File: src/rtl/bitty_exec_pkg.sv
// Shared types and instruction-field layout for the Bitty execute unit.
package bitty_exec_pkg;

  typedef enum logic [2:0] {
    IDLE,
    DECODE,
    EXEC,
    STORE,
    DONE
  } state_t;

  typedef enum logic [2:0] {
    ADD,
    SUB,
    AND,
    OR,
    XOR,
    SHL,
    SHR,
    CMP
  } sel_t;

  localparam logic [1:0] FMT_REG = 2'd0;
  localparam logic [1:0] FMT_IMM = 2'd1;

  // Bit positions inside the 16-bit instruction word.
  localparam int unsigned RX_LSB  = 13;
  localparam int unsigned RY_LSB  = 10;
  localparam int unsigned IMM_LSB = 5;
  localparam int unsigned SEL_LSB = 2;
  localparam int unsigned FMT_LSB = 0;

  // Formats 2 and 3 are reserved.
  function automatic logic fmt_illegal(input logic [1:0] fmt);
    return fmt[1];
  endfunction

endpackage

File: src/rtl/bitty_alu_p.sv
// Width-generic combinational ALU; carry is only meaningful for ADD/SUB.
module bitty_alu_p
  import bitty_exec_pkg::*;
#(
  parameter int unsigned DATA_W = 16
) (
  input  logic [DATA_W-1:0] a,
  input  logic [DATA_W-1:0] b,
  input  sel_t              sel,
  output logic [DATA_W-1:0] result,
  output logic              carry
);

  localparam logic [DATA_W-1:0] W_MOD = DATA_W'(DATA_W);

  logic [DATA_W-1:0] shamt;
  logic [DATA_W:0]   sum;

  // Operation select; shift distance wraps modulo the data width.
  always_comb begin
    shamt  = b % W_MOD;
    sum    = '0;
    result = '0;
    carry  = 1'b0;
    unique case (sel)
      ADD: begin
        sum    = {1'b0, a} + {1'b0, b};
        result = sum[DATA_W-1:0];
        carry  = sum[DATA_W];
      end
      SUB: begin
        result = a - b;
        carry  = (a < b);
      end
      AND: result = a & b;
      OR:  result = a | b;
      XOR: result = a ^ b;
      SHL: result = a << shamt;
      SHR: result = a >> shamt;
      CMP: begin
        if (a == b)     result = '0;
        else if (a > b) result = DATA_W'(1);
        else            result = DATA_W'(2);
      end
      default: result = '0;
    endcase
  end

endmodule

File: src/rtl/bitty_exec_unit.sv
// Multi-cycle Bitty execute unit: handshake, register file, FSM and writeback.
module bitty_exec_unit
  import bitty_exec_pkg::*;
#(
  parameter int unsigned DATA_W = 16,
  parameter int unsigned NREGS  = 8
) (
  input  logic              clk,
  input  logic              reset,
  input  logic [15:0]       instr,
  input  logic              instr_valid,
  output logic              instr_ready,
  input  logic              stall,
  output logic              done,
  output logic              err,
  output logic [DATA_W-1:0] d_out,
  output logic              flag_z,
  output logic              flag_c,
  input  logic [2:0]        dbg_addr,
  output logic [DATA_W-1:0] dbg_data
);

  if (NREGS != 8) begin : g_nregs_check
    $error("bitty_exec_unit: NREGS must be 8 (3-bit register fields)");
  end
  if (DATA_W < 8 || DATA_W > 64) begin : g_width_check
    $error("bitty_exec_unit: DATA_W must be within 8..64");
  end

  state_t            state, state_next;
  logic [15:0]       reg_i;
  logic [DATA_W-1:0] reg_a, reg_b, reg_c;
  logic [DATA_W-1:0] regs [NREGS];

  logic [2:0]        rx, ry;
  logic [7:0]        imm8;
  logic [1:0]        fmt;
  logic              illegal;
  logic [DATA_W-1:0] alu_result;
  logic              alu_carry;

  assign rx      = reg_i[RX_LSB +: 3];
  assign ry      = reg_i[RY_LSB +: 3];
  assign imm8    = reg_i[IMM_LSB +: 8];
  assign fmt     = reg_i[FMT_LSB +: 2];
  assign illegal = fmt_illegal(fmt);

  bitty_alu_p #(.DATA_W(DATA_W)) u_alu (
    .a      (reg_a),
    .b      (reg_b),
    .sel    (sel_t'(reg_i[SEL_LSB +: 3])),
    .result (alu_result),
    .carry  (alu_carry)
  );

  // State register.
  always_ff @(posedge clk or posedge reset) begin
    if (reset) state <= IDLE;
    else       state <= state_next;
  end

  // Next-state: stall freezes DECODE and EXEC only.
  always_comb begin
    state_next = state;
    unique case (state)
      IDLE:    if (instr_valid) state_next = DECODE;
      DECODE:  if (!stall) state_next = EXEC;
      EXEC:    if (!stall) state_next = STORE;
      STORE:   state_next = DONE;
      DONE:    state_next = IDLE;
      default: state_next = IDLE;
    endcase
  end

  // Datapath: instruction capture, operand fetch, result/flag latch, writeback.
  // Operand and result latches re-run every stalled cycle; inputs are stable
  // until STORE so the repeated load is harmless.
  always_ff @(posedge clk or posedge reset) begin
    if (reset) begin
      reg_i  <= '0;
      reg_a  <= '0;
      reg_b  <= '0;
      reg_c  <= '0;
      flag_z <= 1'b0;
      flag_c <= 1'b0;
      for (int unsigned i = 0; i < NREGS; i++) regs[i] <= '0;
    end else begin
      unique case (state)
        IDLE: if (instr_valid) reg_i <= instr;
        DECODE: begin
          reg_a <= regs[rx];
          reg_b <= (fmt == FMT_IMM) ? DATA_W'(imm8) : regs[ry];
        end
        EXEC: begin
          if (illegal) begin
            reg_c  <= '0;
            flag_z <= 1'b0;
            flag_c <= 1'b0;
          end else begin
            reg_c  <= alu_result;
            flag_z <= (alu_result == '0);
            flag_c <= alu_carry;
          end
        end
        STORE: if (!illegal) regs[rx] <= reg_c;
        default: ;
      endcase
    end
  end

  assign instr_ready = (state == IDLE);
  assign done        = (state == DONE);
  assign err         = (state == DONE) && illegal;
  assign d_out       = reg_c;
  assign dbg_data    = regs[dbg_addr];

endmodule

File: config.mk
export PLATFORM = ihp-sg13g2
export DESIGN_NAME = bitty_exec_unit
export DESIGN_NICKNAME = d
export VERILOG_FILES = /design/src/rtl/bitty_exec_pkg.sv /design/src/rtl/bitty_alu_p.sv /design/src/rtl/bitty_exec_unit.sv
export SDC_FILE = /design/constraint.sdc
export NUM_CORES = 1
export LEC_CHECK = 0
export BUFFER_PORTS_ARGS = -buffer_cell sg13g2_buf_4
export CAP_MARGIN = 0
export CORE_MARGIN = 20
export CORE_UTILIZATION = 66
export DETAILED_ROUTE_END_ITERATION = 12
export PLACE_DENSITY_LB_ADDON = 0.08
export SLEW_MARGIN = 20
export SYNTH_ARGS = -nofsm -noshare
export SYNTH_HDL_FRONTEND = slang
export SYNTH_SLANG_ARGS = --single-unit
File: constraint.sdc
create_clock -name clk -period 7.8 [get_ports clk]
set_input_delay 1.17 -clock clk [delete_from_list [all_inputs] [get_ports clk]]
set_output_delay 1.17 -clock clk [all_outputs]
set_load 0.05 [all_outputs]
==> results of run 1 <==
[final cells by class]
cell class | instances | share of cell area
clock buffers | 49 | 0.0527
clock inverters | 5 | 0.000954
inverters | 40 | 0.00814
multi-input cells | 1095 | 0.520
flip-flops and latches | 197 | 0.338
repair buffers | 256 | 0.0801
[metal layers]
layer	part of all wire	track usage
Metal2	0.50	0.351
Metal5	0.0033	0
Metal4	0.063	0.00525
Metal3	0.43	0.211
[worst max-delay path by stage]
stage,from,to,slack [ps],cells after the start
after floorplan,reset,d_out[0],3080,1
after global placement,dbg_addr[0],dbg_data[7],4090,6
after detailed placement,dbg_addr[0],dbg_data[7],4070,6
after CTS,dbg_addr[0],dbg_data[7],4050,6
after global routing,dbg_addr[0],dbg_data[7],3990,6
final,dbg_addr[0],dbg_data[7],4020,6
[registers in the layout (all words and copies together) (netlist names)]
signal,count
flag_z,1
state,3
regs,128
reg_b,16
flag_c,1
d_out,16
reg_i,16
reg_a,16
[worst min-delay path: cells and delay by family (launching register included)]
kind / cells / cell delay, ps
AND/OR/NAND/NOR: 1 / 40
AO/OA/AOI/OAI: 1 / 40
flip-flops: 1 / 180
[per-stage QoR]
step	setup WS [ps]	utilization	hold WS (ps)
final	4020	0.725	303
after global routing	3990	0.725	326
after CTS	4050	0.725	302
after detailed placement	4070	0.686	292
after global placement	4090	0.686	284
after floorplan	3080	-	299
[layout by cell type (no fill, tap or decap), types with 20 or more instances in the layout]
master    netlist  routed
nor2b_1        30      30
a22oi_1        45      45
nor2_1         86      86
buf_4          12      59
and2_1         25      25
nand3_1        28      28
a21o_1         20      20
nor3_1         43      43
nand2b_1       28      28
buf_1         140     197
dfrbpq_1      197     197
nand2_1       117     117
mux2_1        231     231
a21oi_1        78      78
a221oi_1       48      48
inv_1          36      41
mux4_1         84      84
buf_8           6      33
o21ai_1       133     133
[cells by family after synthesis]
kind of cell	Yosys count	synth area share
flops	197	0.363
compound gates	326	0.127
xor+xnor	15	0.00820
simple gates	439	0.145
mux	315	0.278
buf+inv	246	0.0780
[power groups by stage]
stage | clock [W] | combinational [W] | sequential [W]
6_report | 0.000928 | 0.00223 | 0.00193
5_1_grt | 0.000969 | 0.00237 | 0.00196
4_1_cts | 0.000928 | 0.00219 | 0.00193
3_5_place_dp | 0 | 0.00217 | 0.00194
3_3_place_gp | 0 | 0.00214 | 0.00193
2_1_floorplan | 0 | 0.00177 | 0.00188
==> results.yml, run 1 <==
run_status:
  run_status: "finished with violations"
  violations: "max-fanout violations"
power:
  p_seq_frac: 0.380
  p_total_w: 0.00509
  switching_share: 0.342
  peakVddDrop_uv: 3740
  p_per_area_nw_per_um2: 178
  p_switching_w: 0.00174
  comb_power_share: 0.438
  power_frac_clock: 0.182
  leakage_nw: 864
  intPower_w: 0.00334
floorplan:
  ioPinCount: 60
  die_area_um2: 57900
  coreArea_um2: 39300
  start_util: 0.675
  die-height_um: 241
  rows: 52
  taps: 0
  die_w_um: 241
clocking:
  clock_path_buffers: 3
  clk_pin_slew_ps: 30
  root_buffer: "buf_8"
  cts_tree: "built"
  cts_inserted_buffers: 49
  cts_htree_levels: 5
  cts_sinks: 197
  clock_latency_ps: 370
  cts_hold_buf: 0
  cts_setup_buffers: 0
  cts_resized: 0
grt:
  grt_pass1_vias: 12500
  grt_first_pass_wirelength_um: 93200
  grt_remaining_overflow: 0
  grt_util_all_layers: 0.138
  grt_max_degree: 17
  antenna_found_initial: 0
critical_path:
  cpMaxStageDelayCell: "buf_1"
  reg2reg_depth: 15
  cp_max_fo: 8
  critical_path_class: "input port to primary output"
  regToRegEndpoint: "flag_z"
  crit_arrival_ps: 2610
  worst_setup_path_end_kind: "primary output"
  cpPeakStageDelay_ps: 430
  r2r-start: "reg_b[0]"
  path_cells: "buf_4 > buf_1 > buf_1 > mux4_1 > mux2_1 > buf_4"
  path_buf_inv: 4
  ff2ff_setup_slack_ps: 4400
  cp.required_ps: 6630
  cp_top_family: "buffers and inverters"
  crit_path_start_kind: "input port"
logic_synthesis:
  synth_warnings: 1
  syn_area_per_cell_um2: 17.3
  synth_cell_types: 41
  seq_area_frac_synth: 0.363
  synth_top_area_share: 0.363
  syn_area_um2: 26600
  netlist_top_cells_area: "dfrbpq_1 36%, mux2_1 16%, mux4_1 12%"
  synth.most_common_cell: "mux2_1"
  ys_top_cells_by_count: "231 x mux2_1, 197 x dfrbpq_1, 140 x buf_1, 133 x o21ai_1, 117 x nand2_1"
  synth_nets: 1561
  synth_seq_cells: 197
  netlist_instances: 1538
  yosys.area.top_type: "dfrbpq_1"
  synth_ff_type: "dfrbpq_1"
place:
  place_congestion: 0.556
  port_buffers: 59
  place_area_um2: 27000
  dpl.cell_count: 1588
  hpwlAfterDp_um: 47300
timing:
  min_period_ps: 3780
  drv_fanout: 1
  min_period_over_period: 0.485
  worst_pin_slew_ps: 871
  setup-tns-final_ps: 0
  clock.fmax_mhz: 265
  setup_viol: 0
  slew_violations: 0
  relSlewSlack: 0.653
  clock_skew_ps: 11.1
  rsz0062_at_grt: "no"
  hold_viol: 0
finish:
  fill_cells: 1723
  finalNetCount: 1662
  multiInputGateArea_um2: 14800
  syn2layout_area_growth_pct: 7.45
  num_antenna_cells: 0
  layout-drive-gt1-share: 0.0749
  final_area_um2: 28500
  fin_cells: 1642
  regArea_um2: 9650
route:
  wl_metal4_um: 3840
  wl_um: 61100
  firstDrtPassIters: 5
  avgRoutedWirePerCell_um: 37.2
  postRouteAntennaNets: 0
  drt_iter0_drc: 1125
  wl_metal2_um: 30600
  wl_metal3_um: 26500
  avgViaCountPerCell: 7.87
  drc: 0
  vias: 12900
worst_hold_path:
  hold_end: "flag_z"
  min_path_type: "register to register"
  hp-start: "flag_z"
  holdPathStages: 2
job:
  drv_cap: 0
No activity file was read; power rests on OpenSTA's default activity.
==> run 2: changes to the inputs <==
CORE_UTILIZATION = 57   (was 66)
clock period = 3.15 ns   (was 7.8 ns; I/O delays follow)
==> run 2 against run 1 <==
The run still ends with max-fanout violations unresolved; clock power increased by 150%; global-route usage decreased by 1.3 points; non-clock buffer count increased by 5; critical path type is now register to register; routed wire length increased by 3.1%; register-to-register slack got worse by 3900 ps.
==> results.yml, run 2 (synthesized netlist as in run 1, its figures left out) <==
critical_path:
  cp.required_ps: 3390
  startpoint: "reg_b[2]"
  regToRegEndpoint: "flag_z"
  crit_arrival_ps: 2910
  cp_max_fo: 8
  r2r-start: "reg_b[2]"
  worst_setup_path_end_kind: "register"
  ff2ff_setup_slack_ps: 480
  crit_path_start_kind: "register"
  cp-endpoint: "flag_z"
  reg2reg_depth: 14
  critical_path_class: "register to register"
floorplan:
  ioPinCount: 60
  start_util: 0.582
  die_area_um2: 65500
  die-height_um: 256
  die_w_um: 256
  coreArea_um2: 45600
  taps: 0
  rows: 56
finish:
  num_antenna_cells: 0
  layout_common_cells: "231 x mux2_1, 197 x dfrbpq_1, 197 x buf_1"
  regMostFlops: "regs"
  syn2layout_area_growth_pct: 7.62
  fin_cells: 1647
  finalNetCount: 1667
  largest_reg_flops: 128
  layout-drive-gt1-share: 0.0783
  final_common_cell: "mux2_1"
  fill_cells: 2297
route:
  dr.max_layer_used: "Metal5"
  wl_um: 63000
  wl_metal3_um: 27800
  drt_iter0_drc: 959
  postRouteAntennaNets: 0
  vias: 12800
  wl_metal4_um: 3920
  firstDrtPassIters: 5
  wl_metal2_um: 31200
  avgViaCountPerCell: 7.74
  avgRoutedWirePerCell_um: 38.2
  drc: 0
run_status:
  run_status: "finished with violations"
  violations: "max-fanout violations"
timing:
  min_period_over_period: 0.847
  slew_violations: 0
  setup-tns-final_ps: 0
  min_period_ps: 2670
  setup_slack_ps: 481
  clock_skew_ps: 7.50
  relSlewSlack: 0.626
  worst_pin_slew_ps: 939
  setup_viol: 0
  rsz0062_at_grt: "no"
  drv_fanout: 1
  clock.fmax_mhz: 375
  hold_viol: 0
power:
  p_switching_w: 0.00433
  power_frac_clock: 0.182
  intPower_w: 0.00830
  p_seq_frac: 0.382
  leakage_nw: 1240
  switching_share: 0.343
  p_total_w: 0.0126
  peakVddDrop_uv: 4950
  p_per_area_nw_per_um2: 442
  comb_power_share: 0.436
clocking:
  clock_latency_ps: 370
  clk_pin_slew_ps: 30
  cts_tree: "built"
  cts_inserted_buffers: 49
  cts_htree_levels: 5
  cts_resized: 0
  root_buffer: "buf_8"
  cts_setup_buffers: 0
  cts_sinks: 197
  clock_path_buffers: 3
  cts_hold_buf: 0
place:
  dpl.cell_count: 1593
  dpl_worst_slack_ps: 490
  port_buffers: 59
  place_congestion: 0.548
  hpwlAfterDp_um: 49200
job:
  drv_cap: 0
grt:
  grt_max_degree: 17
  grt_pass1_vias: 12500
  grt_first_pass_wirelength_um: 94100
  grt_util_all_layers: 0.125
  grt_remaining_overflow: 0
  antenna_found_initial: 0
worst_hold_path:
  min_path_type: "register to register"
run 2: cell count changes in the layout (fill, tap and decap cells not counted), sizes merged:
cell and delta:
buf +5
run 2: cell type report:
cell class | instances | area (um^2) | share of cell area
Clock buffer | 49 | 1500 | 0.0526
Clock inverter | 5 | 27.2 | 0.000952
Inverter | 40 | 234 | 0.00819
Multi-Input combinational cell | 1095 | 14800 | 0.519
Sequential cell | 197 | 9650 | 0.338
Timing Repair Buffer | 261 | 2330 | 0.0816
run 2: metal layers:
layer / vias up / track usage
Metal1: 6046 / -
Metal4: 4 / 0.00627
Metal5: - / 0
Metal2: 6174 / 0.314
Metal3: 529 / 0.194
run 2: worst min path at each step:
stage	start	to	slack [ps]	cells after the start
2_1_floorplan	reg_i[5]	reg_i[5]	300	1
3_3_place_gp	reg_b[4]	reg_b[4]	280	2
3_5_place_dp	reg_b[4]	reg_b[4]	280	2
4_1_cts	instr[14]	reg_i[14]	260	2
5_1_grt	instr[0]	reg_i[0]	260	2
6_report	reg_b[4]	reg_b[4]	280	2
run 2: worst max-delay path, cell delays in order (launching register included):
cell	delay, ps
dfrbpq_1	200
buf_1	130
inv_4	70
buf_1	160
buf_1	210
buf_1	170
buf_1	220
mux2_1	230
a22oi_1	140
nand3_1	110
or3_1	190
nor4_1	290
and4_1	230
nand3_1	80
o21ai_1	90
run 2: stage by stage:
stage	area, um^2	util	hold slack (ps)
floorplan	26600	-	299
global placement	27100	0.593	278
detailed placement	27100	0.593	277
CTS	28600	0.627	264
global route	28600	0.627	261
finish	28600	0.627	281
run 2: power by group through the flow:
stage	Clock [W]	Sequential, W	Combinational [W]
floorplan	0	0.00463	0.00438
global placement	0	0.00484	0.00537
detailed placement	0	0.00485	0.00540
CTS	0.00230	0.00482	0.00542
global route	0.00240	0.00490	0.00587
finish	0.00230	0.00482	0.00550
